$ cat config.mk
export PLATFORM = ihp-sg13g2
export DESIGN_NAME = y86_pipe_ctrl_flat
export DESIGN_NICKNAME = d
export VERILOG_FILES = /design/src/rtl/y86_pipe_ctrl_if.sv /design/src/rtl/y86_pipe_ctrl.sv /design/src/flat_wrapper.sv
export SDC_FILE = /design/constraint.sdc
export NUM_CORES = 1
export LEC_CHECK = 0
export ABC_AREA = 1
export BUFFER_PORTS_ARGS = -buffer_cell sg13g2_buf_2
export CORE_ASPECT_RATIO = 1.4
export CORE_MARGIN = 24
export CORE_UTILIZATION = 41
export DETAILED_ROUTE_END_ITERATION = 16
export PLACE_DENSITY_LB_ADDON = 0.12
export SLEW_MARGIN = 20
export SYNTH_ARGS = -nofsm -noshare
export SYNTH_HDL_FRONTEND = slang
export SYNTH_SLANG_ARGS = --single-unit
export TNS_END_PERCENT = 30
$ cat constraint.sdc
create_clock -name clk -period 7.15 [get_ports clk]
set_clock_uncertainty 0.1 [all_clocks]
set_input_delay 0 -clock clk [delete_from_list [all_inputs] [get_ports clk]]
set_output_delay 0 -clock clk [all_outputs]
set_load 0.01 [all_outputs]
$ cat src/rtl/y86_pipe_ctrl_if.sv
// Stage-status inputs and pipeline-register controls shared between the
// Y86-64 pipeline control unit (master) and the datapath (slave).
interface y86_pipe_ctrl_if #(
   parameter int CNT_W = 32
);
   logic [3:0]       D_icode;
   logic [3:0]       d_srcA;
   logic [3:0]       d_srcB;
   logic [3:0]       E_icode;
   logic [3:0]       E_dstM;
   logic             e_Cnd;
   logic [3:0]       M_icode;
   logic [2:0]       m_stat;
   logic [3:0]       W_icode;
   logic [2:0]       W_stat;

   logic             F_stall;
   logic             D_stall;
   logic             D_bubble;
   logic             E_bubble;
   logic             M_bubble;
   logic             W_bubble;
   logic             W_stall;
   logic             set_cc;
   logic             halted;
   logic [2:0]       cpu_stat;
   logic [CNT_W-1:0] cyc_cnt;
   logic [CNT_W-1:0] ret_cnt;
   logic [CNT_W-1:0] stall_cnt;
   logic [CNT_W-1:0] flush_cnt;

   modport master (
      input  D_icode, d_srcA, d_srcB, E_icode, E_dstM, e_Cnd,
             M_icode, m_stat, W_icode, W_stat,
      output F_stall, D_stall, D_bubble, E_bubble, M_bubble, W_bubble,
             W_stall, set_cc, halted, cpu_stat,
             cyc_cnt, ret_cnt, stall_cnt, flush_cnt
   );

   modport slave (
      output D_icode, d_srcA, d_srcB, E_icode, E_dstM, e_Cnd,
             M_icode, m_stat, W_icode, W_stat,
      input  F_stall, D_stall, D_bubble, E_bubble, M_bubble, W_bubble,
             W_stall, set_cc, halted, cpu_stat,
             cyc_cnt, ret_cnt, stall_cnt, flush_cnt
   );
endinterface

$ cat src/rtl/y86_pipe_ctrl.sv
// Y86-64 pipeline control: combinational stall/bubble decode per run state,
// FILL/RUN/DRAIN/STOP sequencing and saturating performance counters.
module y86_pipe_ctrl #(
   parameter int CNT_W       = 32,
   parameter int FILL_CYCLES = 2
) (
   input  logic            clk,
   input  logic            rst,
   y86_pipe_ctrl_if.master bus
);
   localparam logic [3:0] I_NOP   = 4'h1;
   localparam logic [3:0] I_MRMOV = 4'h5;
   localparam logic [3:0] I_OPQ   = 4'h6;
   localparam logic [3:0] I_JXX   = 4'h7;
   localparam logic [3:0] I_RET   = 4'h9;
   localparam logic [3:0] I_POP   = 4'hB;
   localparam logic [3:0] R_NONE  = 4'hF;
   localparam logic [2:0] S_AOK   = 3'd1;
   localparam logic [2:0] S_HLT   = 3'd2;
   localparam logic [2:0] S_ADR   = 3'd3;
   localparam logic [2:0] S_INS   = 3'd4;

   localparam int              FILL_W    = (FILL_CYCLES > 1) ? $clog2(FILL_CYCLES) : 1;
   localparam logic [FILL_W-1:0] FILL_LAST = FILL_W'(FILL_CYCLES - 1);

   typedef enum logic [1:0] {ST_FILL, ST_RUN, ST_DRAIN, ST_STOP} state_t;

   state_t             state_q, state_d;
   logic [FILL_W-1:0]  fill_q, fill_d;
   logic               drain_q, drain_d;
   logic [2:0]         cpu_stat_q, cpu_stat_d;
   logic [CNT_W-1:0]   cyc_q, ret_q, stall_q, flush_q;

   logic lu, rt, mp, mx, wx, active;

   assign lu = (bus.E_icode == I_MRMOV || bus.E_icode == I_POP) && (bus.E_dstM != R_NONE)
               && (bus.E_dstM == bus.d_srcA || bus.E_dstM == bus.d_srcB);
   assign rt = (bus.D_icode == I_RET) || (bus.E_icode == I_RET) || (bus.M_icode == I_RET);
   assign mp = (bus.E_icode == I_JXX) && !bus.e_Cnd;
   assign mx = (bus.m_stat == S_HLT) || (bus.m_stat == S_ADR) || (bus.m_stat == S_INS);
   assign wx = (bus.W_stat == S_HLT) || (bus.W_stat == S_ADR) || (bus.W_stat == S_INS);
   assign active = (state_q == ST_RUN) || (state_q == ST_DRAIN);

   always_comb begin
      state_d      = state_q;
      fill_d       = fill_q;
      drain_d      = drain_q;
      cpu_stat_d   = cpu_stat_q;
      bus.F_stall  = 1'b0;
      bus.D_stall  = 1'b0;
      bus.D_bubble = 1'b0;
      bus.E_bubble = 1'b0;
      bus.M_bubble = 1'b0;
      bus.W_bubble = 1'b0;
      bus.W_stall  = 1'b0;
      bus.set_cc   = 1'b0;
      case (state_q)
         ST_FILL: begin
            bus.F_stall  = 1'b1;
            bus.D_bubble = 1'b1;
            bus.E_bubble = 1'b1;
            bus.M_bubble = 1'b1;
            bus.W_bubble = 1'b1;
            if (fill_q == FILL_LAST) begin
               state_d = ST_RUN;
               fill_d  = '0;
            end else begin
               fill_d = fill_q + FILL_W'(1);
            end
         end
         ST_RUN: begin
            // A mispredict squashes the path, so it overrides the load-use stall in D.
            bus.F_stall  = lu | rt;
            bus.D_stall  = lu & !mp;
            bus.D_bubble = mp | (!lu & rt);
            bus.E_bubble = mp | lu;
            bus.M_bubble = mx | wx;
            bus.W_stall  = wx;
            bus.set_cc   = (bus.E_icode == I_OPQ) & !mx & !wx;
            if (wx) begin
               state_d    = ST_STOP;
               cpu_stat_d = bus.W_stat;
            end else if (mx) begin
               state_d = ST_DRAIN;
               drain_d = 1'b0;
            end
         end
         ST_DRAIN: begin
            bus.F_stall  = 1'b1;
            bus.D_bubble = 1'b1;
            bus.E_bubble = 1'b1;
            bus.M_bubble = 1'b1;
            bus.W_stall  = wx;
            if (wx) begin
               state_d    = ST_STOP;
               cpu_stat_d = bus.W_stat;
            end else if (drain_q) begin
               state_d = ST_RUN;
               drain_d = 1'b0;
            end else begin
               drain_d = 1'b1;
            end
         end
         default: begin
            bus.F_stall  = 1'b1;
            bus.W_stall  = 1'b1;
            bus.D_bubble = 1'b1;
            bus.E_bubble = 1'b1;
            bus.M_bubble = 1'b1;
         end
      endcase
   end

   function automatic logic [CNT_W-1:0] sat_inc(input logic [CNT_W-1:0] v, input logic en);
      return (en && (v != {CNT_W{1'b1}})) ? v + CNT_W'(1) : v;
   endfunction

   always_ff @(posedge clk or posedge rst) begin
      if (rst) begin
         state_q    <= ST_FILL;
         fill_q     <= '0;
         drain_q    <= 1'b0;
         cpu_stat_q <= S_AOK;
         cyc_q      <= '0;
         ret_q      <= '0;
         stall_q    <= '0;
         flush_q    <= '0;
      end else begin
         state_q    <= state_d;
         fill_q     <= fill_d;
         drain_q    <= drain_d;
         cpu_stat_q <= cpu_stat_d;
         cyc_q      <= sat_inc(cyc_q, active);
         ret_q      <= sat_inc(ret_q, active && (bus.W_stat == S_AOK) && (bus.W_icode != I_NOP));
         stall_q    <= sat_inc(stall_q, (state_q == ST_RUN) && bus.F_stall);
         flush_q    <= sat_inc(flush_q, (state_q == ST_RUN) && mp);
      end
   end

   assign bus.halted    = (state_q == ST_STOP);
   assign bus.cpu_stat  = (state_q == ST_STOP) ? cpu_stat_q : S_AOK;
   assign bus.cyc_cnt   = cyc_q;
   assign bus.ret_cnt   = ret_q;
   assign bus.stall_cnt = stall_q;
   assign bus.flush_cnt = flush_q;
endmodule
$ cat src/flat_wrapper.sv
// flat-port wrapper written by rule: the top's interface ports become plain ports
module y86_pipe_ctrl_flat 
#(
   parameter int CNT_W       = 32,
   parameter int FILL_CYCLES = 2
)
  (clk, rst, bus_D_icode, bus_d_srcA, bus_d_srcB, bus_E_icode, bus_E_dstM, bus_e_Cnd, bus_M_icode, bus_m_stat, bus_W_icode, bus_W_stat, bus_F_stall, bus_D_stall, bus_D_bubble, bus_E_bubble, bus_M_bubble, bus_W_bubble, bus_W_stall, bus_set_cc, bus_halted, bus_cpu_stat, bus_cyc_cnt, bus_ret_cnt, bus_stall_cnt, bus_flush_cnt);
  y86_pipe_ctrl_if #(.CNT_W(CNT_W)) bus_i ();
  input  logic clk;
  input  logic rst;
  input wire logic [$bits(bus_i.D_icode)-1:0] bus_D_icode;
  input wire logic [$bits(bus_i.d_srcA)-1:0] bus_d_srcA;
  input wire logic [$bits(bus_i.d_srcB)-1:0] bus_d_srcB;
  input wire logic [$bits(bus_i.E_icode)-1:0] bus_E_icode;
  input wire logic [$bits(bus_i.E_dstM)-1:0] bus_E_dstM;
  input wire logic [$bits(bus_i.e_Cnd)-1:0] bus_e_Cnd;
  input wire logic [$bits(bus_i.M_icode)-1:0] bus_M_icode;
  input wire logic [$bits(bus_i.m_stat)-1:0] bus_m_stat;
  input wire logic [$bits(bus_i.W_icode)-1:0] bus_W_icode;
  input wire logic [$bits(bus_i.W_stat)-1:0] bus_W_stat;
  output wire logic [$bits(bus_i.F_stall)-1:0] bus_F_stall;
  output wire logic [$bits(bus_i.D_stall)-1:0] bus_D_stall;
  output wire logic [$bits(bus_i.D_bubble)-1:0] bus_D_bubble;
  output wire logic [$bits(bus_i.E_bubble)-1:0] bus_E_bubble;
  output wire logic [$bits(bus_i.M_bubble)-1:0] bus_M_bubble;
  output wire logic [$bits(bus_i.W_bubble)-1:0] bus_W_bubble;
  output wire logic [$bits(bus_i.W_stall)-1:0] bus_W_stall;
  output wire logic [$bits(bus_i.set_cc)-1:0] bus_set_cc;
  output wire logic [$bits(bus_i.halted)-1:0] bus_halted;
  output wire logic [$bits(bus_i.cpu_stat)-1:0] bus_cpu_stat;
  output wire logic [$bits(bus_i.cyc_cnt)-1:0] bus_cyc_cnt;
  output wire logic [$bits(bus_i.ret_cnt)-1:0] bus_ret_cnt;
  output wire logic [$bits(bus_i.stall_cnt)-1:0] bus_stall_cnt;
  output wire logic [$bits(bus_i.flush_cnt)-1:0] bus_flush_cnt;
  assign bus_i.D_icode = bus_D_icode;
  assign bus_i.d_srcA = bus_d_srcA;
  assign bus_i.d_srcB = bus_d_srcB;
  assign bus_i.E_icode = bus_E_icode;
  assign bus_i.E_dstM = bus_E_dstM;
  assign bus_i.e_Cnd = bus_e_Cnd;
  assign bus_i.M_icode = bus_M_icode;
  assign bus_i.m_stat = bus_m_stat;
  assign bus_i.W_icode = bus_W_icode;
  assign bus_i.W_stat = bus_W_stat;
  assign bus_F_stall = bus_i.F_stall;
  assign bus_D_stall = bus_i.D_stall;
  assign bus_D_bubble = bus_i.D_bubble;
  assign bus_E_bubble = bus_i.E_bubble;
  assign bus_M_bubble = bus_i.M_bubble;
  assign bus_W_bubble = bus_i.W_bubble;
  assign bus_W_stall = bus_i.W_stall;
  assign bus_set_cc = bus_i.set_cc;
  assign bus_halted = bus_i.halted;
  assign bus_cpu_stat = bus_i.cpu_stat;
  assign bus_cyc_cnt = bus_i.cyc_cnt;
  assign bus_ret_cnt = bus_i.ret_cnt;
  assign bus_stall_cnt = bus_i.stall_cnt;
  assign bus_flush_cnt = bus_i.flush_cnt;
  y86_pipe_ctrl #(.CNT_W(CNT_W), .FILL_CYCLES(FILL_CYCLES)) u_core (.clk(clk), .rst(rst), .bus(bus_i));
endmodule
==> reports/qor.csv, run 1 <==
stage,metric,value,unit
yosys,Mapped Cells,982,
drt,remaining antenna violation count,0,
yosys,YS warnings,1,
hold_path,Hold Crit Start,bus_m_stat[0],
pwr,Clk pwr share,39.6,%
yosys,Post-Syn Area per Cell,14.5,µm²
setup_path,type of origin of the critical path,flip-flop,
sta,Final Hold Viols,0,
setup_path,maximum fanout along the worst path,8,
hold_path,hold path depth,5,
yosys,ys flop type,dfrbpq_1,
setup_path,WP data required,7.29,ns
placed_design,GPL Wtd Cong,0.531,
die,effective utilization at floorplan,42.0,%
setup_path,Critical R2R Launch,u_core.bus.flush_cnt[0]$_DFFE_PP0P_,
clock_tree,"Reg clk slew, reported paths",0.03,ns
clock_tree,TritonCTS Buffers,49,
setup_path,WS Path Type,flip-flop to flip-flop,
hold_path,Hold WC Path Type,primary input to flip-flop,
die,row count,57,
sta,crit share post-route,51.0,%
die,core area,0.0338,mm²
sta,Worst Max-Slew Pin Slew,0.426,ns
run_status,violated checks,max-fanout violations,
grt,GRT Total Usage,7.63,%
sta,Fin Setup TNS,0,ns
drt,Metal2 wire length,17200,µm
drt,total iterations of the first detailed-routing run,5,
sta,RSZ-0062 raised after global routing,no,
sta,final setup violation count,0,
pwr,Sw Pwr,508,µW
grt,pin count of the biggest net entering global routing,17,
drt,initial DRC count,314,
hold_path,worst hold endpoint,u_core.drain_q$_DFFE_PP0P_,
clock_tree,CTS Buffer Depth,3,
cells_and_area,area of the multi-input gates,0.00663,mm²
clock_tree,Setup Buffers After CTS,0,
clock_tree,post-cts resize count,0,
cells_and_area,FF/Latch Area,0.00661,mm²
yosys,Yosys reg bits,135,
sta,Max-slew headroom,83.0,%
clock_tree,CTS Hold Buffers Added,7,
grt,initial antenna violation count,0,
drt,Via density,5.56,
die,Vert. Die Dim,268,µm
setup_path,"Largest stage delay, worst path",0.30,ns
setup_path,RR Endpoint,u_core.bus.flush_cnt[0]$_DFFE_PP0P_,
pwr,PD cells,137,mW/mm²
clock_tree,Worst-Skew Late Latency,0.37,ns
grt,number of global-route vias before repair,7171,
pwr,Max IR drop VDD,0.00282,V
sta,max-fanout violation count,1,
grt,Congestion Overflow GR,0,
pwr,Lkg Pwr,1.11,µW
die,I/O pin cnt,177,
sta,minimum clock period,3.64,ns
cells_and_area,# fillers,2015,
cells_and_area,Layout area overhead,23.1,%
grt,first-pass GRT wire length,48500,µm
drt,DR WL Metal4,368,µm
placed_design,hpwl dp,24300,µm
drt,routed wl Metal3,13200,µm
cells_and_area,Finished Core Util,51.7,%
setup_path,FF-to-FF setup slack,3.51,ns
sta,FMAX,274,MHz
pwr,Gate power share,12.8,%
run_status,outcome,finished with violations,
yosys,Syn Std Cell Area,0.0142,mm²
setup_path,CP Capture Type,flip-flop,
pwr,Switching Fraction,21.2,%
drt,drt drc,0,
cells_and_area,Diodes inserted,0,
yosys,Synth Net Count,1019,
setup_path,Reg2Reg Depth,15,
drt,routed via count,6947,
placed_design,PortBufs,176,
setup_path,Worst EP arrival,3.78,ns
die,Die Footprint,0.0550,mm²
drt,drt total wl,30800,µm
setup_path,Crit-path slowest cell,nand4_1,
pwr,Pint,1880,µW
die,die width,205,µm
clock_tree,clock sinks,135,
clock_tree,CTS H-Tree Depth,5,
die,Well-Tap Cells,0,
clock_tree,CTS tree,built,
sta,Final Max Tran Viols,0,
drt,mean routed wirelength per cell,24.7,µm
cells_and_area,layout cell share with drive strength beyond 1,21.5,%
yosys,post-synthesis sequential area ratio,46.6,%
clock_tree,Root Buffer,buf_8,
yosys,distinct cell type count after synthesis,28,
cells_and_area,Final #Nets,1281,
setup_path,cells along the critical path,nand3_1 -> nor3_2 -> nand4_1 -> nor3_2 -> nand4_1 -> nor3_2 -> nand4_1 -> nor3_2 -> nand4_1 -> nor3_2 -> nand4_1 -> nand3_1 -> buf_1 -> buf_1 -> xnor2_1,
pwr,Reg power frac,47.7,%
run,max-cap violations,0,
## metal layers
layer   global-route usage (%)  part of all wire, %  vias up
Metal1                       -                    -     3790
Metal2                    19.7                   56     3083
Metal3                    11.7                   43       74
Metal4                       0                  1.2        0
Metal5                       0                    0        -
## kinds of logic (layout without fill, tap and decap cells)
logic type / after synthesis / count (layout) / synth area share [%]
xor+xnor: 81 / 81 / 8.28
compound gates: 47 / 47 / 3.05
buf+inv: 128 / 395 / 6.66
flops: 135 / 135 / 46.6
simple gates: 591 / 591 / 35.4
## cell usage in the layout, fill, tap and decap left out, types with 33 or more instances in the layout
master,Yosys,routed
dfrbpq_1,135,135
buf_1,21,70
nor2_1,59,59
nor2b_1,41,41
nand3_1,83,83
inv_1,86,93
buf_2,7,176
buf_8,3,33
nand4_1,47,47
xnor2_1,49,49
nand2_1,271,271
## how the worst max path moves through the flow
stage / to / cells after the start / slack [ns] / startpoint
after floorplan: u_core.bus.ret_cnt[22]$_DFFE_PP0P_ / 23 / 4.40 / u_core.bus.ret_cnt[0]$_DFFE_PP0P_
after global placement: u_core.bus.flush_cnt[0]$_DFFE_PP0P_ / 15 / 3.54 / u_core.bus.flush_cnt[0]$_DFFE_PP0P_
after detailed placement: u_core.bus.flush_cnt[0]$_DFFE_PP0P_ / 15 / 3.52 / u_core.bus.flush_cnt[0]$_DFFE_PP0P_
after CTS: u_core.bus.flush_cnt[0]$_DFFE_PP0P_ / 15 / 3.48 / u_core.bus.flush_cnt[1]$_DFFE_PP0P_
after global routing: u_core.bus.flush_cnt[0]$_DFFE_PP0P_ / 15 / 3.11 / u_core.bus.flush_cnt[1]$_DFFE_PP0P_
final: u_core.bus.flush_cnt[0]$_DFFE_PP0P_ / 15 / 3.51 / u_core.bus.flush_cnt[0]$_DFFE_PP0P_
## metrics by stage
| stage | hold slack (ns) | total power (µW) | setup WS [ns] | cells | area, µm² |
|---|---|---|---|---|---|
| floorplan | -0.0279 | 1330 | 4.40 | 982 | 14200 |
| global placement | 0.0447 | 1450 | 3.54 | 1186 | 15800 |
| detailed placement | 0.0435 | 1460 | 3.52 | 1186 | 15800 |
| CTS | 0.00945 | 2410 | 3.48 | 1249 | 17500 |
| global route | 0.0463 | 2490 | 3.11 | 1249 | 17500 |
| finish | 0.0213 | 2390 | 3.51 | 1249 | 17500 |
## layout make-up
class | instances | area share [%]
inverter | 86 | 2.68
sequential | 135 | 37.8
multi-input combinational | 719 | 38.0
clock buffer | 49 | 8.61
clock inverter | 7 | 0.218
timing repair buffer | 253 | 12.7
## power groups by stage
stage	clock [µW]	combinational, µW	sequential, µW
3_3_place_gp	0	309	1150
3_5_place_dp	0	308	1150
4_1_cts	958	312	1140
2_1_floorplan	0	181	1150
6_report	946	305	1140
5_1_grt	998	344	1140
## cell usage after synthesis, types with 7 or more instances
master    number  area, µm²
and3_1         7       88.9
nand2_1      271       1970
nor2_1        59        428
o21ai_1       16        145
buf_4         10        145
nand2_2       26        283
buf_2          7       63.5
dfrbpq_1     135       6610
buf_1         21        152
nor3_1        26        236
xnor2_1       49        711
nand4_1       47        512
nand3_1       83        753
nor3_2         8        131
nor2b_1       41        372
xor2_1        32        464
a21oi_1       28        254
inv_1         86        468
## worst max-delay path: cells and delay by family, from the launching register on
kind | cells | cell delay (ns)
xor+xnor | 1 | 0.13
simple gates | 12 | 2.62
flops | 1 | 0.24
buf+inv | 2 | 0.43
## sequential cells by signal, summed over array words and instances, names as in the netlist
name	flops
u_core.cpu_stat_q	3
u_core.fill_q	1
u_core.state_q	2
u_core.bus.ret_cnt	32
u_core.bus.cyc_cnt	32
u_core.bus.stall_cnt	32
u_core.bus.flush_cnt	32
u_core.drain_q	1
(Power assumes the default switching activity.)
==> run 2, diff against run 1 <==
clock period = 3.1 ns   (was 7.15 ns; I/O delays follow)
==> reports/qor.csv, run 2 (synthesis gave the netlist of run 1 again) <==
stage,metric,value,unit,change
run_status,outcome,finished with violations,,unchanged
setup_path,WP data required,3.26,ns,was 7.29 ns
grt,initial antenna violation count,0,,unchanged
cells_and_area,layout cell share with drive strength beyond 1,22.9,%,was 21.5%
drt,total iterations of the first detailed-routing run,4,,was 5
drt,Metal2 wire length,17400,µm,was 17200 µm
cells_and_area,Final #Nets,1318,,was 1281
sta,crit share post-route,91.1,%,was 51.0%
sta,FMAX,354,MHz,was 274 MHz
setup_path,WS Path Type,flip-flop to flip-flop,,unchanged
run_status,violated checks,max-fanout violations,,unchanged
pwr,Reg power frac,47.5,%,was 47.7%
pwr,Lkg Pwr,1.08,µW,was 1.11 µW
drt,routed via count,6996,,was 6947
sta,Max-slew headroom,77.5,%,was 83.0%
die,I/O pin cnt,177,,unchanged
setup_path,RR Endpoint,u_core.bus.cyc_cnt[10]$_DFFE_PP0P_,,was u_core.bus.flush_cnt[0]$_DFFE_PP0P_
cells_and_area,Diodes inserted,0,,unchanged
setup_path,Critical R2R Launch,u_core.bus.cyc_cnt[0]$_DFFE_PP0P_,,was u_core.bus.flush_cnt[0]$_DFFE_PP0P_
drt,drt drc,0,,unchanged
die,row count,57,,unchanged
setup_path,Crit-path slowest cell,dfrbpq_1,,was nand4_1
drt,DR WL Metal4,381,µm,was 368 µm
setup_path,Crit path depth,24,,was 15
pwr,Gate power share,13.2,%,was 12.8%
hold_path,hold path depth,6,,was 5
pwr,Sw Pwr,1180,µW,was 508 µW
cells_and_area,"most common cell after layout, fill and taps aside",nand2_1,,unchanged
clock_tree,TritonCTS Buffers,49,,unchanged
sta,Worst Max-Slew Pin Slew,0.563,ns,was 0.426 ns
clock_tree,Worst-Skew Late Latency,0.37,ns,about the same
hold_path,worst hold endpoint,u_core.bus.flush_cnt[19]$_DFFE_PP0P_,,was u_core.drain_q$_DFFE_PP0P_
cells_and_area,Layout area overhead,25.8,%,was 23.1%
clock_tree,Root Buffer,buf_8,,unchanged
drt,drt total wl,31200,µm,was 30800 µm
grt,Congestion Overflow GR,0,,unchanged
hold_path,Hold Crit Start,bus_E_icode[1],,was bus_m_stat[0]
setup_path,"Largest stage delay, worst path",0.22,ns,was 0.30 ns
clock_tree,CTS H-Tree Depth,5,,unchanged
grt,first-pass GRT wire length,48300,µm,was 48500 µm
drt,remaining antenna violation count,0,,unchanged
cells_and_area,most frequent cells in the layout,"nand2_1, buf_2, dfrbpq_1",,unchanged
setup_path,Most Frequent Cell on Critical Path,nand3_1,,
setup_path,Reg2Reg Depth,24,,was 15
sta,Final Max Tran Viols,0,,unchanged
pwr,Max IR drop VDD,0.00490,V,was 0.00282 V
clock_tree,clock sinks,135,,unchanged
setup_path,CP Capture Type,flip-flop,,unchanged
setup_path,worst path bufs/invs,2,,unchanged
die,Die Footprint,0.0550,mm²,unchanged
die,effective utilization at floorplan,42.0,%,unchanged
setup_path,maximum fanout along the worst path,8,,unchanged
placed_design,hpwl dp,24500,µm,was 24300 µm
sta,max-fanout violation count,1,,unchanged
placed_design,PortBufs,176,,unchanged
drt,mean routed wirelength per cell,24.3,µm,was 24.7 µm
setup_path,FF-to-FF setup slack,0.28,ns,was 3.51 ns
clock_tree,CTS tree,built,,unchanged
setup_path,type of origin of the critical path,flip-flop,,unchanged
pwr,Switching Fraction,21.4,%,was 21.2%
hold_path,Hold WC Path Type,primary input to flip-flop,,unchanged
die,die width,205,µm,unchanged
drt,Via density,5.44,,was 5.56
sta,Final Hold Viols,0,,unchanged
setup_path,Top delay family on crit path,simple AND/OR/NAND/NOR gates,,unchanged
sta,minimum clock period,2.82,ns,was 3.64 ns
run,max-cap violations,0,,unchanged
pwr,PD cells,310,mW/mm²,was 137 mW/mm²
grt,GRT Total Usage,7.59,%,was 7.63%
clock_tree,CTS Buffer Depth,3,,unchanged
die,core area,0.0338,mm²,unchanged
pwr,Pint,4360,µW,was 1880 µW
clock_tree,"Reg clk slew, reported paths",0.03,ns,about the same
sta,Fin Setup TNS,0,ns,unchanged
grt,number of global-route vias before repair,7151,,was 7171
cells_and_area,Finished Core Util,52.8,%,was 51.7%
setup_path,Worst EP arrival,2.98,ns,was 3.78 ns
sta,final setup violation count,0,,unchanged
die,Vert. Die Dim,268,µm,unchanged
sta,RSZ-0062 raised after global routing,yes,,was no
drt,routed wl Metal3,13400,µm,was 13200 µm
die,Well-Tap Cells,0,,unchanged
drt,initial DRC count,316,,was 314
pwr,Clk pwr share,39.3,%,was 39.6%
placed_design,GPL Wtd Cong,0.526,,was 0.531
setup_path,cells along the critical path,nand2_1 -> nor2_2 -> nand2_1 -> nor2b_2 -> nand2_2 -> nor2b_2 -> nand2_2 -> nor3_2 -> nand3_1 -> nor2_1 -> nand3_1 -> nor2b_1 -> nand3_1 -> nor2b_1 -> nand3_1 -> nor2_2 -> nand3_1 -> nor3_2 -> nand3_1 -> buf_2 -> buf_2 -> nand2_1 -> nand2_1 -> nand2_1,,was nand3_1 -> nor3_2 -> nand4_1 -> nor3_2 -> nand4_1 -> nor3_2 -> nand4_1 -> nor3_2 -> nand4_1 -> nor3_2 -> nand4_1 -> nand3_1 -> buf_1 -> buf_1 -> xnor2_1
grt,pin count of the biggest net entering global routing,17,,unchanged
[run 2: layout make-up]
type	count	area (µm²)
Fill cell	2030	16000
Clock buffer	49	1500
Inverter	86	468
Clock inverter	7	38.1
Timing Repair Buffer	290	2570
Multi-Input combinational cell	719	6660
Sequential cell	135	6620
[run 2: worst register-to-register path, stage delays in order (launching register included)]
cell      delay (ns)
dfrbpq_1        0.22
nand2_1         0.11
nor2_2          0.08
nand2_1         0.10
nor2b_2         0.09
nand2_2         0.08
nor2b_2         0.08
nand2_2         0.09
nor3_2          0.09
nand3_1         0.14
nor2_1          0.12
nand3_1         0.14
nor2b_1         0.10
nand3_1         0.12
nor2b_1         0.08
nand3_1         0.10
nor2_2          0.10
nand3_1         0.12
nor3_2          0.11
nand3_1         0.14
buf_2           0.15
buf_2           0.13
nand2_1         0.05
nand2_1         0.05
nand2_1         0.03
[run 2: power by group through the flow]
stage | Combinational, µW | Clock [µW] | Sequential (µW)
global placement | 724 | 0 | 2640
finish | 731 | 2180 | 2630
floorplan | 417 | 0 | 2660
global route | 821 | 2310 | 2640
CTS | 739 | 2220 | 2630
detailed placement | 731 | 0 | 2650
[run 2: stage by stage]
step	hold WS (ns)	cell area, µm²	setup WS (ns)	std cells	power, µW
final	0.0229	17900	0.276	1286	5540
after global routing	0.0262	17900	-0.00494	1286	5770
after CTS	0.00184	17700	0.0653	1278	5590
after detailed placement	0.0462	16000	0.00695	1212	3380
after global placement	0.0432	16000	0.142	1212	3370
after floorplan	-0.0279	14200	0.354	982	3080
[run 2: worst max path at each step]
stage / slack, ns / start / endpoint
global route: -0.005 / u_core.bus.stall_cnt[1]$_DFFE_PP0P_ / u_core.bus.stall_cnt[11]$_DFFE_PP0P_
floorplan: 0.35 / u_core.bus.ret_cnt[0]$_DFFE_PP0P_ / u_core.bus.ret_cnt[22]$_DFFE_PP0P_
finish: 0.28 / u_core.bus.cyc_cnt[0]$_DFFE_PP0P_ / u_core.bus.cyc_cnt[10]$_DFFE_PP0P_
detailed placement: 0.007 / u_core.bus.cyc_cnt[0]$_DFFE_PP0P_ / u_core.bus.cyc_cnt[10]$_DFFE_PP0P_
CTS: 0.07 / u_core.bus.cyc_cnt[0]$_DFFE_PP0P_ / u_core.bus.cyc_cnt[10]$_DFFE_PP0P_
global placement: 0.14 / u_core.bus.cyc_cnt[0]$_DFFE_PP0P_ / u_core.bus.cyc_cnt[10]$_DFFE_PP0P_
[run 2: timing repair]
item | 4_1_cts | 5_1_grt
gates resized for setup | 1 | 21
hold buffers | 9 | 0
setup endpoints to repair | 19 | 89
hold endpoints to repair | 19 | 0
pin swaps | 0 | 9
setup buffers | 1 | 8
[run 2: per-layer routing]
layer	GRT usage, %	share of wire, %	vias to the layer above
Metal5	0	0.026	-
Metal4	0.0395	1.2	2
Metal3	11.8	43	66
Metal2	19.3	56	3046
Metal1	-	-	3882
==> run 3, diff against run 2 <==
SETUP_SLACK_MARGIN = 0.5   (was default)
==> reports/qor.csv, run 3 (synthesis gave the netlist of run 1 again) <==
stage,metric,value,unit,change
sta,FMAX,339,MHz,was 354 MHz
pwr,PD cells,292,mW/mm²,was 310 mW/mm²
sta,final setup violation count,0,,unchanged
run,max-cap violations,0,,unchanged
setup_path,worst path bufs/invs,19,,was 2
placed_design,GPL Wtd Cong,0.537,,was 0.526
setup_path,WP data required,3.25,ns,was 3.26 ns
clock_tree,CTS tree,built,,unchanged
grt,number of global-route vias before repair,7644,,was 7151
setup_path,Most Frequent Cell on Critical Path,buf_1,,was nand3_1
setup_path,maximum fanout along the worst path,2,,was 8
setup_path,Top delay family on crit path,buffers and inverters,,was simple AND/OR/NAND/NOR gates
die,effective utilization at floorplan,42.0,%,unchanged
sta,Hold WS,0.0187,ns,was 0.0229 ns
cells_and_area,Finished Core Util,57.7,%,was 52.8%
clock_tree,clock sinks,135,,unchanged
sta,Final Max Tran Viols,0,,unchanged
placed_design,PortBufs,176,,unchanged
die,core area,0.0338,mm²,unchanged
cells_and_area,FF/Latch Area,0.00663,mm²,was 0.00662 mm²
drt,initial DRC count,408,,was 316
cells_and_area,"most common cell after layout, fill and taps aside",nand2_1,,unchanged
die,row count,57,,unchanged
drt,mean routed wirelength per cell,24.4,µm,was 24.3 µm
cells_and_area,layout cell share with drive strength beyond 1,27.3,%,was 22.9%
die,Well-Tap Cells,0,,unchanged
hold_path,Hold WC Path Type,primary input to flip-flop,,unchanged
sta,max-fanout violation count,1,,unchanged
run_status,outcome,finished with violations,,unchanged
cells_and_area,Final #Nets,1462,,was 1318
run_status,violated checks,max-fanout violations,,unchanged
setup_path,Worst EP arrival,3.10,ns,was 2.98 ns
pwr,Max IR drop VDD,0.0140,V,was 0.00490 V
grt,Congestion Overflow GR,0,,unchanged
grt,initial antenna violation count,0,,unchanged
setup_path,CP Capture Type,flip-flop,,unchanged
clock_tree,CTS H-Tree Depth,5,,unchanged
placed_design,hpwl dp,24800,µm,was 24500 µm
setup_path,WS Path Type,flip-flop to flip-flop,,unchanged
cells_and_area,Diodes inserted,0,,unchanged
grt,pin count of the biggest net entering global routing,17,,unchanged
setup_path,Crit-path slowest cell,dfrbpq_2,,was dfrbpq_1
drt,Via density,5.38,,was 5.44
grt,first-pass GRT wire length,52700,µm,was 48300 µm
drt,total iterations of the first detailed-routing run,4,,unchanged
setup_path,"Largest stage delay, worst path",0.19,ns,was 0.22 ns
sta,Final Hold Viols,0,,unchanged
drt,remaining antenna violation count,0,,unchanged
pwr,Lkg Pwr,1.01,µW,was 1.08 µW
setup_path,type of origin of the critical path,flip-flop,,unchanged
die,Vert. Die Dim,268,µm,unchanged
sta,Max-slew headroom,79.0,%,was 77.5%
clock_tree,Worst-Skew Late Latency,0.37,ns,about the same
pwr,Tot Pwr,5690,µW,was 5540 µW
clock_tree,TritonCTS Buffers,49,,unchanged
drt,drt total wl,34900,µm,was 31200 µm
sta,crit share post-route,95.3,%,was 91.1%
die,die width,205,µm,unchanged
sta,minimum clock period,2.95,ns,was 2.82 ns
clock_tree,Root Buffer,buf_8,,unchanged
sta,RSZ-0062 raised after global routing,yes,,unchanged
sta,Worst Max-Slew Pin Slew,0.528,ns,was 0.563 ns
cells_and_area,area of the multi-input gates,0.00690,mm²,was 0.00666 mm²
grt,GRT Total Usage,8.27,%,was 7.59%
cells_and_area,# fillers,1914,,was 2030
clock_tree,"Reg clk slew, reported paths",0.02,ns,was 0.03 ns
drt,drt drc,0,,unchanged
die,Die Footprint,0.0550,mm²,unchanged
clock_tree,CTS Buffer Depth,3,,unchanged
cells_and_area,Layout area overhead,37.5,%,was 25.8%
drt,routed via count,7699,,was 6996
die,I/O pin cnt,177,,unchanged
cells_and_area,most frequent cells in the layout,"nand2_1, buf_2, buf_1",,"was nand2_1, buf_2, dfrbpq_1"
## run 3: changes by cell type in the layout (fill, tap and decap cells not counted), moves of 10 or more
cell     delta
buf_8      +10
nand2_2    +34
nand2_1    -34
nor3_2     +12
buf_1     +112
nor3_1     -12
buf_2      +16
## run 3: where the power goes
group          internal, µW  switching [µW]  total, µW
combinational           365             515        881
sequential             2560            68.5       2620
clock                  1530             650       2180
## run 3: cell type report
class                      instances  area share [%]
clock buffer                      49            7.71
clock inverter                     7           0.195
inverter                          86            2.42
multi-input combinational        719            35.3
sequential                       135            34.0
timing repair buffer             434            20.4
## run 3: final timing paths
kind,start,end,slack (ns),depth (start not counted)
setup / recovery,u_core.bus.cyc_cnt[1]$_DFFE_PP0P_,u_core.bus.cyc_cnt[16]$_DFFE_PP0P_,0.15,33
hold / removal,bus_m_stat[0],u_core.drain_q$_DFFE_PP0P_,0.02,5
setup reg to reg,u_core.bus.cyc_cnt[1]$_DFFE_PP0P_,u_core.bus.cyc_cnt[16]$_DFFE_PP0P_,0.15,33
hold reg to reg,u_core.bus.flush_cnt[20]$_DFFE_PP0P_,u_core.bus.flush_cnt[20]$_DFFE_PP0P_,0.19,1
max in group asynchronous,rst,u_core.bus.ret_cnt[26]$_DFFE_PP0P_,1.81,6
min in group asynchronous,rst,u_core.bus.stall_cnt[26]$_DFFE_PP0P_,0.32,3
## run 3: routing by layer
metal	GRT usage [%]	up-vias	wire length, µm
Metal1	-	4164	-
Metal2	21.2	3371	19300
Metal3	12.2	164	14300
Metal4	0.554	0	1340
Metal5	0	-	0
## run 3: timing repair
action / CTS / global route
hold buffers: 8 / 0
setup buffers: 105 / 47
gates resized for setup: 26 / 87
endpoints found under the hold margin: 13 / 0
endpoints found under the setup margin: 119 / 128
pin swaps: 14 / 52
## run 3: through the flow
stage	std cells	area, µm²	TNS, ns	setup WS [ns]
after detailed placement	1214	16200	0	0.0690
final	1430	19500	0	0.147
after CTS	1383	18700	0	0.475
after floorplan	982	14300	0	0.392
after global placement	1214	16200	0	0.174
after global routing	1430	19500	-0.144	-0.0811
## run 3: worst min-delay path, cell delays in order
cell and delay, ns:
buf_2 0.05, nor3_1 0.04, nand3b_1 0.15, and3_1 0.11, o21ai_1 0.07
